<file path="config.mk">
export PLATFORM = ihp-sg13g2
export DESIGN_NAME = batch_chain_dispatcher
export DESIGN_NICKNAME = d
export VERILOG_FILES = /design/src/rtl/batch_chain_dispatcher_pkg.sv /design/src/rtl/batch_chain_dispatcher.sv
export SDC_FILE = /design/constraint.sdc
export NUM_CORES = 1
export LEC_CHECK = 0
export BUFFER_PORTS_ARGS = -buffer_cell sg13g2_buf_2
export CELL_PAD_IN_SITES_DETAIL_PLACEMENT = 1
export CELL_PAD_IN_SITES_GLOBAL_PLACEMENT = 2
export CORE_MARGIN = 35
export CORE_UTILIZATION = 30
export CTS_CLUSTER_SIZE = 6
export DETAILED_ROUTE_END_ITERATION = 12
export GPL_ROUTABILITY_DRIVEN = 0
export HOLD_SLACK_MARGIN = 0.1
export PLACE_DENSITY_LB_ADDON = 0.1
export SETUP_SLACK_MARGIN = 0.5
export SLEW_MARGIN = 0
export SYNTH_ARGS = -nofsm -noshare
export SYNTH_HDL_FRONTEND = slang
export SYNTH_SLANG_ARGS = --single-unit
export TNS_END_PERCENT = 100
</file>
<file path="constraint.sdc">
create_clock -name clk -period 2.3 [get_ports clk]
set_clock_uncertainty 0.05 [all_clocks]
set_input_delay 0.115 -clock clk [delete_from_list [all_inputs] [get_ports clk]]
set_output_delay 0.115 -clock clk [all_outputs]
set_load 0.005 [all_outputs]
</file>
<file path="src/rtl/batch_chain_dispatcher_pkg.sv">
// Shared widths, state encoding and request payload for the batch chain dispatcher.
package batch_chain_dispatcher_pkg;

   localparam int unsigned MAX_REQUESTS     = 8;
   localparam int unsigned REQUEST_ID_WIDTH = $clog2(MAX_REQUESTS);
   localparam int unsigned PTR_WIDTH        = REQUEST_ID_WIDTH + 1;
   localparam int unsigned BANK_GROUP_WIDTH = 2;
   localparam int unsigned BANK_WIDTH       = 2;
   localparam int unsigned ROW_WIDTH        = 14;
   localparam int unsigned COLUMN_WIDTH     = 10;
   localparam int unsigned DISP_STATE_WIDTH = 3;

   typedef enum logic [DISP_STATE_WIDTH-1:0] {
      DISP_IDLE    = 3'd0,
      DISP_FREEZE  = 3'd1,
      DISP_SCAN    = 3'd2,
      DISP_FETCH   = 3'd3,
      DISP_CAPTURE = 3'd4,
      DISP_ISSUE   = 3'd5,
      DISP_CLEAR   = 3'd6
   } disp_state_t;

   typedef struct packed {
      logic [BANK_GROUP_WIDTH-1:0] bank_group;
      logic [BANK_WIDTH-1:0]       bank;
      logic [ROW_WIDTH-1:0]        row;
      logic [COLUMN_WIDTH-1:0]     column;
   } req_fields_t;

endpackage

</file>
<file path="src/rtl/batch_chain_dispatcher.sv">
// Drains the request buffer in index order, following each entry's row-hit chain,
// and empties the buffer with a batch_clear pulse once every entry has been issued.
module batch_chain_dispatcher
   import batch_chain_dispatcher_pkg::*;
(
   input  logic                        clk,
   input  logic                        rst,
   input  logic                        start,
   output logic                        busy,
   output logic                        buf_batch_start,
   output logic                        batch_clear,
   output logic                        batch_done,
   input  logic [REQUEST_ID_WIDTH-1:0] num_requests,
   output logic [REQUEST_ID_WIDTH-1:0] rd_addr,
   input  logic [BANK_GROUP_WIDTH-1:0] rd_bank_group,
   input  logic [BANK_WIDTH-1:0]       rd_bank,
   input  logic [ROW_WIDTH-1:0]        rd_row,
   input  logic [COLUMN_WIDTH-1:0]     rd_column,
   input  logic [REQUEST_ID_WIDTH-1:0] rd_chain_next,
   input  logic                        rd_chain_valid,
   output logic                        cmd_valid,
   input  logic                        cmd_ready,
   output logic [BANK_GROUP_WIDTH-1:0] cmd_bank_group,
   output logic [BANK_WIDTH-1:0]       cmd_bank,
   output logic [ROW_WIDTH-1:0]        cmd_row,
   output logic [COLUMN_WIDTH-1:0]     cmd_column,
   output logic [REQUEST_ID_WIDTH-1:0] cmd_id,
   output logic                        cmd_row_hit,
   output logic                        chain_err
);

   disp_state_t                 state, state_nxt;
   logic [MAX_REQUESTS-1:0]     issued, issued_nxt;
   logic [PTR_WIDTH-1:0]        scan_ptr, scan_ptr_nxt;
   logic [PTR_WIDTH-1:0]        count, count_nxt;
   logic [REQUEST_ID_WIDTH-1:0] rd_addr_q, rd_addr_nxt;
   req_fields_t                 cmd_q, cmd_nxt;
   logic [REQUEST_ID_WIDTH-1:0] cmd_id_q, cmd_id_nxt;
   logic [REQUEST_ID_WIDTH-1:0] nxt_q, nxt_nxt;
   logic                        nxt_v_q, nxt_v_nxt;
   logic                        cmd_valid_q, cmd_valid_nxt;
   logic                        row_hit_q, row_hit_nxt;
   logic                        chain_err_q, chain_err_nxt;
   logic                        busy_q, busy_nxt;
   logic                        clear_q, clear_nxt;
   logic                        handshake;
   logic                        link_good;

   assign handshake = cmd_valid_q && cmd_ready;

   // The issued check also stops any chain that loops back on itself.
   assign link_good = nxt_v_q && (PTR_WIDTH'(nxt_q) < count) &&
                      !issued[nxt_q] && (nxt_q != cmd_id_q);

   always_ff @(posedge clk) begin
      if (rst) begin
         state       <= DISP_IDLE;
         issued      <= '0;
         scan_ptr    <= '0;
         count       <= '0;
         rd_addr_q   <= '0;
         cmd_q       <= '0;
         cmd_id_q    <= '0;
         nxt_q       <= '0;
         nxt_v_q     <= 1'b0;
         cmd_valid_q <= 1'b0;
         row_hit_q   <= 1'b0;
         chain_err_q <= 1'b0;
         busy_q      <= 1'b0;
         clear_q     <= 1'b0;
      end else begin
         state       <= state_nxt;
         issued      <= issued_nxt;
         scan_ptr    <= scan_ptr_nxt;
         count       <= count_nxt;
         rd_addr_q   <= rd_addr_nxt;
         cmd_q       <= cmd_nxt;
         cmd_id_q    <= cmd_id_nxt;
         nxt_q       <= nxt_nxt;
         nxt_v_q     <= nxt_v_nxt;
         cmd_valid_q <= cmd_valid_nxt;
         row_hit_q   <= row_hit_nxt;
         chain_err_q <= chain_err_nxt;
         busy_q      <= busy_nxt;
         clear_q     <= clear_nxt;
      end
   end

   always_comb begin
      state_nxt     = state;
      issued_nxt    = issued;
      scan_ptr_nxt  = scan_ptr;
      count_nxt     = count;
      rd_addr_nxt   = rd_addr_q;
      cmd_nxt       = cmd_q;
      cmd_id_nxt    = cmd_id_q;
      nxt_nxt       = nxt_q;
      nxt_v_nxt     = nxt_v_q;
      cmd_valid_nxt = cmd_valid_q;
      row_hit_nxt   = row_hit_q;
      chain_err_nxt = 1'b0;

      case (state)
         DISP_IDLE: begin
            if (start) state_nxt = DISP_FREEZE;
         end
         // One cycle late so a write accepted alongside start is in the snapshot.
         DISP_FREEZE: begin
            count_nxt    = PTR_WIDTH'(num_requests);
            issued_nxt   = '0;
            scan_ptr_nxt = '0;
            state_nxt    = DISP_SCAN;
         end
         DISP_SCAN: begin
            if (scan_ptr == count) begin
               state_nxt = DISP_CLEAR;
            end else if (issued[scan_ptr[REQUEST_ID_WIDTH-1:0]]) begin
               scan_ptr_nxt = scan_ptr + PTR_WIDTH'(1);
            end else begin
               rd_addr_nxt = scan_ptr[REQUEST_ID_WIDTH-1:0];
               row_hit_nxt = 1'b0;
               state_nxt   = DISP_FETCH;
            end
         end
         DISP_FETCH: begin
            state_nxt = DISP_CAPTURE;
         end
         DISP_CAPTURE: begin
            cmd_nxt.bank_group = rd_bank_group;
            cmd_nxt.bank       = rd_bank;
            cmd_nxt.row        = rd_row;
            cmd_nxt.column     = rd_column;
            cmd_id_nxt         = rd_addr_q;
            nxt_nxt            = rd_chain_next;
            nxt_v_nxt          = rd_chain_valid;
            cmd_valid_nxt      = 1'b1;
            state_nxt          = DISP_ISSUE;
         end
         DISP_ISSUE: begin
            if (handshake) begin
               issued_nxt[cmd_id_q] = 1'b1;
               cmd_valid_nxt        = 1'b0;
               if (link_good) begin
                  rd_addr_nxt = nxt_q;
                  row_hit_nxt = 1'b1;
                  state_nxt   = DISP_FETCH;
               end else begin
                  chain_err_nxt = nxt_v_q;
                  scan_ptr_nxt  = scan_ptr + PTR_WIDTH'(1);
                  state_nxt     = DISP_SCAN;
               end
            end
         end
         DISP_CLEAR: begin
            state_nxt = DISP_IDLE;
         end
         default: begin
            state_nxt = DISP_IDLE;
         end
      endcase

      busy_nxt  = (state_nxt != DISP_IDLE);
      clear_nxt = (state_nxt == DISP_CLEAR);
   end

   assign busy            = busy_q;
   assign buf_batch_start = busy_q;
   assign batch_clear     = clear_q;
   assign batch_done      = clear_q;
   assign rd_addr         = rd_addr_q;
   assign cmd_valid       = cmd_valid_q;
   assign cmd_bank_group  = cmd_q.bank_group;
   assign cmd_bank        = cmd_q.bank;
   assign cmd_row         = cmd_q.row;
   assign cmd_column      = cmd_q.column;
   assign cmd_id          = cmd_id_q;
   assign cmd_row_hit     = row_hit_q;
   assign chain_err       = chain_err_q;

endmodule

</file>
==> results.md, run 1 <==
- Run status: finished, violations left
- Failing checks: max-fanout violations
- Vias in the first global route: roughly 3100
- Max VDD drop: about 0.006 V
- Flop2flop setup slack: approximately 740 ps
- Psw: between 800 and 900 uW
- DR vias/cell: about 5.2
- Post-route setup TNS: 0 ps
- Total Die Area: ~42000 um^2
- Worst Tran Pin Value: 477 ps
- Port Buffer Count: 79
- Most frequent cell after synthesis: nand2_1
- Final setup vio count: 0
- Final Hold Fails: 0
- Worst min path class: in -> reg
- Routed wl Metal3: between 6 and 7 mm
- Site Rows: 35
- H-tree Lvls: 4
- R2r endpoint: rd_addr[2]
- CTS Buf Count: 17
- Fmax achieved: 640 MHz
- Internal Pwr Total: roughly 2.5 mW
- Crit Path Class: reg -> reg
- Synth unique cells: 30
- Period utilization: 0.680
- Post-synth top cells: nand2_1 (89), dfrbpq_1 (61), a21oi_1 (59), nor2_1 (21), buf_1 (18)
- CP Capture Point: rd_addr[2]
- WL Metal4: 56 um
- Syn avg cell area: about 16 um^2
- Antenna violations before repair: 0
- WL Metal2: ~8.1 mm
- Max-fanout violation count: 1
- Post_cts resized: 0
- P_leak: around 640 nW
- Seq cells post-synth: 61
- Critical path required time: 2470 ps
- Nets: around 570
- Warnings, synthesis: 1
- Clk pwr share: 0.248
- CTS tree: done
- N_diodes: 0
- Initial core utilization: 0.308
- Sw frac: 0.249
- Detail Route Antenna Nets: 0
- Critical path fanouts, max: 8
- Total power: around 3.4 mW
- Die H: between 200 and 250 um
- Wire per inst: ~28 um
- Post-Syn Area: 5540 um^2
- Clock latency on the worst-skew pair: about 330 ps
- Slew headroom: 0.810
- Die Wd: ~200 um
- GRT Total Usage: 0.0475
- Area leader, netlist: dfrbpq_1
- Ys flop type: dfrbpq_1
- RSZ-0062 raised after global routing: no
- First drt pass iteration count: 4
- Placed cell area: 6600 um^2
- Syn-to-layout area delta: 37.5%
- Seq/Total Area, Yosys: 0.539
- Reg2reg start: state[2]
- WHS: 126 ps
- Vias: ~2800
- Fin. max-slew vios: 0
- Crit path launch type: flip-flop
- Register area: between 2000 and 3000 um^2
- Final Instance Area: between 7000 and 8000 um^2
- Synth top area share: 0.539
- Comb pwr share: 0.231
- Clock Tree Buf Depth: 2
- Worst r2r path cells: 7
- Arr. time, crit path: approximately 1700 ps
- Final global-route overflow total: 0
- Fin util: 0.424
- Layout cell share with drive strength beyond 1: 0.185
- Root Buffer: buf_4
- Worst-path clk slew: approximately 30 ps
- Flop pwr share: 0.522
- N_taps: 0
- WL final: 14.8 mm
- Largest net degree at the start of global routing: 17
- Post-route DRC: 0
- Setup crit end kind: flip-flop
- Starting DRT DRC Count: between 90 and 100
- Top cells by area, synth: dfrbpq_1 (54%), nand2_1 (12%), a21oi_1 (9.7%)
- I/O Pins: 80
- Total core area: 18000 um^2
- Fill cell count: 1273
- Sink Count: 61
- Period minus WS final: roughly 1600 ps
- Critical Path Start: state[2]
- Post-Syn Instances: between 300 and 400
- MaxCap Viol Count: 0
- Power Dens Cells: around 440 nW/um^2
- Area of the multi-input gates: around 2300 um^2
- First-pass GRT wire length: around 22 mm
- Post-DP HPWL: between 10 and 15 mm
-- power groups by stage --
stage	clock, mW	sequential [mW]	combinational, mW
after floorplan	0	1.75	0.492
after global placement	0	1.78	0.749
after detailed placement	0	1.78	0.754
after CTS	0.869	1.77	0.797
after global routing	0.907	1.78	0.884
final	0.838	1.77	0.781
-- state kept, by name, indices dropped and copies added, names as in the netlist, 4 cells and up --
register	flops
scan_ptr	4
issued	8
cmd_column	10
cmd_row	14
-- worst max-delay path, stage by stage, from the launching register on --
cell and delay, ps:
dfrbpq_1 220, buf_1 190, nand3b_1 270, nor2b_1 130, a21o_1 160, nor2_1 100, nand3_1 150, mux2_1 190
-- worst min path at each step --
stage	startpoint	endpoint	depth (start not counted)
global placement	cmd_row[9]	cmd_row[9]	2
detailed placement	issued[2]	issued[2]	2
CTS	start	state[0]	5
finish	start	state[0]	5
floorplan	rd_bank[0]	cmd_bank[0]	2
global route	start	state[0]	5
-- metal layers --
layer | track usage | vias up | share of wire
Metal1 | - | 1504 | -
Metal2 | 0.119 | 1232 | 0.55
Metal4 | 0 | 0 | 0.0038
Metal5 | 0 | - | 0
Metal3 | 0.0753 | 16 | 0.45
-- through the flow --
| stage | worst slack (ps) | std cells |
|---|---|---|
| after detailed placement | 754 | 472 |
| final | 737 | 529 |
| after floorplan | 1060 | 397 |
| after global routing | 557 | 529 |
| after global placement | 809 | 472 |
| after CTS | 733 | 529 |
-- kinds of logic after synthesis --
| family | count (synthesis) | share of synthesized area |
|---|---|---|
| flip-flops | 61 | 0.539 |
| multiplexers | 10 | 0.0435 |
| AND/OR/NAND/NOR | 154 | 0.227 |
| buffers and inverters | 31 | 0.0491 |
| other | 1 | 0.00131 |
| AO/OA/AOI/OAI | 74 | 0.124 |
| XOR/XNOR | 6 | 0.0157 |
-- layout make-up --
cell class / count / share of cell area
clock buffers: 17 / 0.0515
clock inverters: 3 / 0.00214
inverters: 7 / 0.00500
multi-input cells: 244 / 0.298
flip-flops and latches: 61 / 0.392
tie cells: 61 / 0.0581
repair buffers: 136 / 0.192
-- cell usage in the layout (no fill, tap or decap) --
cell	instances
buf_1	20
mux4_1	3
nand3b_1	1
nor2b_1	12
mux2_1	7
o21ai_1	11
tiehi	61
and4_1	1
dlygate4sd3_1	37
nor4_2	1
nor4_1	3
or3_1	1
dfrbpq_1	61
and3_1	3
buf_4	1
buf_2	79
nand3_1	4
a21o_1	2
inv_1	10
nand2b_1	3
buf_8	16
and2_1	4
a21oi_1	59
nor2_1	21
or4_1	1
nand4_1	3
or3_2	1
xor2_1	6
nand2_1	89
a221oi_1	2
nor3_1	6
-- repair_timing --
action                    4_1_cts  5_1_grt
hold endpoints to repair       41        0
hold buffers                   37        0
setup buffers                   0        0
Power figures use the tool's default switching activity.
==> run 2: changes to the inputs <==
==> constraint.sdc (replaced) <==
create_clock -name clk -period 1.5 [get_ports clk]
set_clock_uncertainty 0.05 [all_clocks]
set_input_delay 0.075 -clock clk [delete_from_list [all_inputs] [get_ports clk]]
set_output_delay 0.075 -clock clk [all_outputs]
set_load 0.005 [all_outputs]
==> results.md, run 2 (synthesis gave the netlist of run 1 again) <==
- Critical path fanouts, max: 5 (-3)
- WL final: 16.0 mm (+8.5%)
- First drt pass iteration count: 4 (unchanged)
- Worst Tran Pin Value: 267 ps (-209 ps)
- WL Metal2: 8.92 mm (+11%)
- Layout cell share with drive strength beyond 1: 0.453 (+0.268)
- GRT Total Usage: 0.0497 (+0.00224)
- Antenna violations before repair: 0 (unchanged)
- Die H: 206 um (unchanged)
- Crit path depth: 7 (unchanged)
- Most frequent cells in the layout: buf_2 (87), tiehi (61), nand2_2 (51)
- Port Buffer Count: 79 (unchanged)
- Total core area: 18000 um^2 (unchanged)
- CTS Buf Count: 17 (unchanged)
- Power Dens Cells: 688 nW/um^2 (+55%)
- Starting DRT DRC Count: 134 (+43%)
- Max-fanout violation count: 1 (unchanged)
- R2r endpoint: rd_addr[0]
- Max VDD drop: 0.00785 V (+34%)
- Critical path required time: 1660 ps (-810 ps)
- Critical Path Start: nxt_q[0]
- Flop2flop setup slack: 240 ps (-500 ps)
- Total Die Area: 42400 um^2 (unchanged)
- WL Metal4: 178 um (+220%)
- Largest register FFs: 14 (unchanged)
- Area of the multi-input gates: 2820 um^2 (+24%)
- MaxCap Viol Count: 0 (unchanged)
- CP Capture Point: rd_addr[0]
- Routed wl Metal3: 6.94 mm (+4.1%)
- Final Hold Fails: 0 (unchanged)
- Initial core utilization: 0.308 (unchanged)
- Most common cell after layout, fill and taps aside: buf_2
- Fmax achieved: 792 MHz (+24%)
- P_leak: 569 nW (-12%)
- DR vias/cell: 5.11 (-1.8%)
- Setup crit end kind: flip-flop
- Vias: 3008 (+9.3%)
- Crit path launch type: flip-flop
- Final Instance Area: 9250 um^2 (+21%)
- Period minus WS final: 1260 ps (-300 ps)
- Die Wd: 206 um (unchanged)
- Register area: 3010 um^2 (+0.73%)
- Syn-to-layout area delta: 66.9%
- Worst path max stage delay: 240 ps (-30 ps)
- Final global-route overflow total: 0 (unchanged)
- Placed cell area: 6740 um^2 (+2.1%)
- Site Rows: 35 (unchanged)
- Post-route DRC: 0 (unchanged)
- Sink Count: 61 (unchanged)
- Clock latency on the worst-skew pair: 330 ps (about the same)
- Worst min path class: in -> reg
- Clock Tree Buf Depth: 2 (unchanged)
- Wire per inst: 27.2 um (-2.6%)
- Arr. time, crit path: 1420 ps (-310 ps)
- Worst setup margin: 237 ps (-500 ps)
- Nets: 627 (+11%)
- Crit path max-delay family: simple AND/OR/NAND/NOR gates
- Crit Path Class: reg -> reg
- Run status: finished, violations left
- CP cell instances: xor2_1 > nor3_1 > or4_1 > o21ai_1 > nand3_1 > buf_4 > mux2_1
- N_taps: 0 (unchanged)
- Fin util: 0.515 (+0.0909)
- Largest net degree at the start of global routing: 17 (unchanged)
- Vias in the first global route: 3247 (+5.5%)
- Final setup vio count: 0 (unchanged)
- Post-route setup TNS: 0 ps (unchanged)
- Failing checks: max-fanout violations
- Place WS: 24.5 ps (-730 ps)
- RSZ-0062 raised after global routing: yes
- Post-DP HPWL: 11.6 mm (+0.78%)
- I/O Pins: 80 (unchanged)
- Worst-path clk slew: 30 ps (about the same)
- Period utilization: 0.842 (+0.163)
- Crit path max-delay cell type: dfrbpq_2
- Slew headroom: 0.893 (+0.0835)
- Detail Route Antenna Nets: 0 (unchanged)
- Fill cell count: 1185 (-6.9%)
- CTS tree: done
- H-tree Lvls: 4 (unchanged)
- First-pass GRT wire length: 23.4 mm (+5.9%)
- Fin. max-slew vios: 0 (unchanged)
- Reg2reg start: nxt_q[0]
- Root Buffer: buf_4
- WP buf/inv: 1 (unchanged)
- Worst r2r path cells: 7 (unchanged)
- N_diodes: 0 (unchanged)
[run 2: changes by cell type in the layout (fill, tap and decap cells not counted), sizes merged]
| cell | change |
|---|---|
| dlygate4sd3 | +4 |
| buf | +56 |
[run 2: cell type report]
type,instances,area share
clock buffers,17,0.0424
clock inverters,3,0.00177
inverters,7,0.00490
multi-input cells,244,0.305
flip-flops and latches,61,0.325
tie cells,61,0.0479
repair buffers,196,0.273
[run 2: how the worst min path moves through the flow]
stage                 start            end  cells after the start
2_1_floorplan    rd_bank[0]    cmd_bank[0]                      2
3_3_place_gp   rd_column[2]  cmd_column[2]                      3
3_5_place_dp   rd_column[8]  cmd_column[8]                      3
4_1_cts                 rst        nxt_v_q                      4
5_1_grt                 rst        nxt_v_q                      4
6_report                rst        nxt_v_q                      4
[run 2: what timing repair did]
action                                  4_1_cts  5_1_grt
hold endpoints to repair                     43        0
endpoints found under the setup margin       55       62
hold buffers                                 41        0
setup buffers                                26       13
pin swaps                                    51       56
resized for setup                           137       66
[run 2: metal layers]
metal   GRT usage  part of all wire
Metal4          0             0.011
Metal3     0.0770              0.43
Metal2      0.127              0.56
Metal5          0                 0
[run 2: tightest hold or removal path, stage by stage]
cell and delay, ps:
buf_2 60, buf_1 160, buf_1 150, a21oi_2 40
[run 2: power by group]
| group | switching, mW | internal (mW) |
|---|---|---|
| Clock | 0.494 | 0.808 |
| Combinational | 1.03 | 1.30 |
| Sequential | 0.140 | 2.59 |
| Total | 1.67 | 4.70 |
[run 2: metrics by stage]
stage | hold WS [ps] | total power, mW | cells
after floorplan | 131 | 3.48 | 397
after global placement | 196 | 3.92 | 489
after detailed placement | 201 | 3.93 | 489
after CTS | 158 | 6.06 | 576
after global routing | 175 | 6.66 | 589
final | 176 | 6.37 | 589
==> run 3: changes to the inputs <==
==> constraint.sdc (replaced) <==
create_clock -name clk -period 1.1 [get_ports clk]
set_clock_uncertainty 0.05 [all_clocks]
set_input_delay 0.055 -clock clk [delete_from_list [all_inputs] [get_ports clk]]
set_output_delay 0.055 -clock clk [all_outputs]
set_load 0.005 [all_outputs]
==> results.md, run 3 (synthesis gave the netlist of run 1 again) <==
- Most common cell after layout, fill and taps aside: buf_1
- Max VDD drop: 0.00935 V (+19%)
- MaxCap Viol Count: 0 (unchanged)
- Failing checks: max-fanout violations, negative setup slack
- DR vias/cell: 4.99 (-2.2%)
- Slew headroom: 0.893 (about the same)
- Fill cell count: 1150 (-3.0%)
- Layout cell share with drive strength beyond 1: 0.495 (+0.0414)
- Crit Path Class: reg -> reg
- Worst min path class: in -> reg
- Vias in the first global route: 3564 (+9.8%)
- Period utilization: 1.18 (+0.336)
- Final Instance Area: 10500 um^2 (+13%)
- P_leak: 509 nW (-10%)
- Die H: 206 um (unchanged)
- N_taps: 0 (unchanged)
- Total Die Area: 42400 um^2 (unchanged)
- Largest register FFs: 14 (unchanged)
- WL Metal4: 154 um (-13%)
- Critical path required time: 1260 ps (-400 ps)
- N_diodes: 0 (unchanged)
- Routed wl Metal3: 7.33 mm (+5.6%)
- Worst setup margin: -196 ps (-433 ps)
- Worst path max stage delay: 250 ps (about the same)
- Vias: 3290 (+9.4%)
- Nets: 686 (+9.4%)
- Antenna violations before repair: 0 (unchanged)
- Clock Tree Buf Depth: 2 (unchanged)
- Period minus WS final: 1300 ps (+33.3 ps)
- Fmax achieved: 771 MHz (-2.6%)
- Post-DP HPWL: 12.3 mm (+5.9%)
- Initial core utilization: 0.308 (unchanged)
- Power Dens Cells: 917 nW/um^2 (+33%)
- Register area: 3060 um^2 (+1.8%)
- Worst Tran Pin Value: 269 ps (+2.08 ps)
- Area of the multi-input gates: 2880 um^2 (+2.3%)
- Starting DRT DRC Count: 158 (+18%)
- Syn-to-layout area delta: 89.4%
- Crit path launch type: flip-flop
- Final setup vio count: 12 (+12)
- Run status: finished, violations left
- Die Wd: 206 um (unchanged)
- WP buf/inv: 3 (+2)
- WL final: 17.6 mm (+9.6%)
- Sink Count: 61 (unchanged)
- Final Hold Fails: 0 (unchanged)
- Max-fanout violation count: 1 (unchanged)
- Worst-path clk slew: 40 ps (about the same)
- Post-route DRC: 0 (unchanged)
- H-tree Lvls: 4 (unchanged)
- Fin util: 0.584 (+0.0694)
- CTS Hold Bufs: 36 (-12%)
- CTS Buf Count: 17 (unchanged)
- CTS tree: done
- GRT Total Usage: 0.0549 (+0.00518)
- DP Cell Count: 538 (+10%)
- Crit path max-delay cell type: or4_1
- Critical path fanouts, max: 6 (+1)
- WL Metal2: 10.1 mm (+13%)
- Finished Layout Cells: 659 (+12%)
- CP cell instances: buf_8 > inv_2 > a221oi_1 > or4_1 > buf_4 > or3_2 > a21oi_1 > or3_1
- Clock latency on the worst-skew pair: 330 ps (about the same)
- Wire per inst: 26.7 um (-2.0%)
- Arr. time, crit path: 1460 ps (+40 ps)
- Fin. max-slew vios: 0 (unchanged)
- DR top layer: Metal4
- Placed cell area: 7440 um^2 (+10%)
- Most frequent cells in the layout: buf_1 (105), buf_8 (70), nand2_2 (68)
- Root Buffer: buf_4
- Total core area: 18000 um^2 (unchanged)
- Final global-route overflow total: 0 (unchanged)
- Port Buffer Count: 79 (unchanged)
- Setup crit end kind: flip-flop
- First drt pass iteration count: 4 (unchanged)
- Site Rows: 35 (unchanged)
- First-pass GRT wire length: 25.9 mm (+11%)
- Detail Route Antenna Nets: 0 (unchanged)
- WHS: 48.8 ps (-127 ps)
- RSZ-0062 raised after global routing: yes
- Largest net degree at the start of global routing: 17 (unchanged)
- I/O Pins: 80 (unchanged)
- Crit path max-delay family: simple AND/OR/NAND/NOR gates
-- run 3: final cells by class --
class,instances,area share
Tie cell,61,0.0422
Clock buffer,28,0.0449
Inverter,7,0.00380
Multi-Input combinational cell,244,0.275
Sequential cell,61,0.292
Timing Repair Buffer,255,0.341
Clock inverter,3,0.00156
-- run 3: path summary, 6_finish.rpt --
check                   start               to  slack [ps]  cells past startpoint
setup reg to reg     nxt_q[0]  buf_batch_start        -200                      8
hold / removal            rst    cmd_column[4]          50                      3
hold reg to reg   cmd_bank[0]      cmd_bank[0]         270                      2
setup / recovery     nxt_q[0]  buf_batch_start        -200                      8
-- run 3: metrics by stage --
stage	setup WS (ps)	total power [mW]	TNS (ps)
detailed placement	-251	5.96	-2670
floorplan	-129	5.23	-753
CTS	-196	9.06	-1770
global route	-285	10.1	-2830
global placement	-203	5.92	-1950
finish	-196	9.63	-1800
-- run 3: tightest hold or removal path: cells and delay by family --
kind / cells / cell delay, ps
buffers and inverters: 2 / 290
AO/OA/AOI/OAI: 1 / 50
-- run 3: routing by layer --
metal | up-vias | track usage
Metal1 | 1756 | -
Metal2 | 1502 | 0.142
Metal3 | 32 | 0.0840
Metal4 | 0 | 0
Metal5 | - | 0
-- run 3: repair_timing --
| item | 4_1_cts | 5_1_grt |
|---|---|---|
| endpoints found under the hold margin | 52 | 9 |
| endpoints found under the setup margin | 102 | 102 |
| pin swaps | 31 | 59 |
| resized for setup | 157 | 68 |
| setup buffers | 42 | 12 |
-- run 3: where the power goes --
group          switching, mW  internal (mW)
logic                   1.55           2.36
clock network          0.732           1.21
registers              0.206           3.56
total                   2.49           7.14
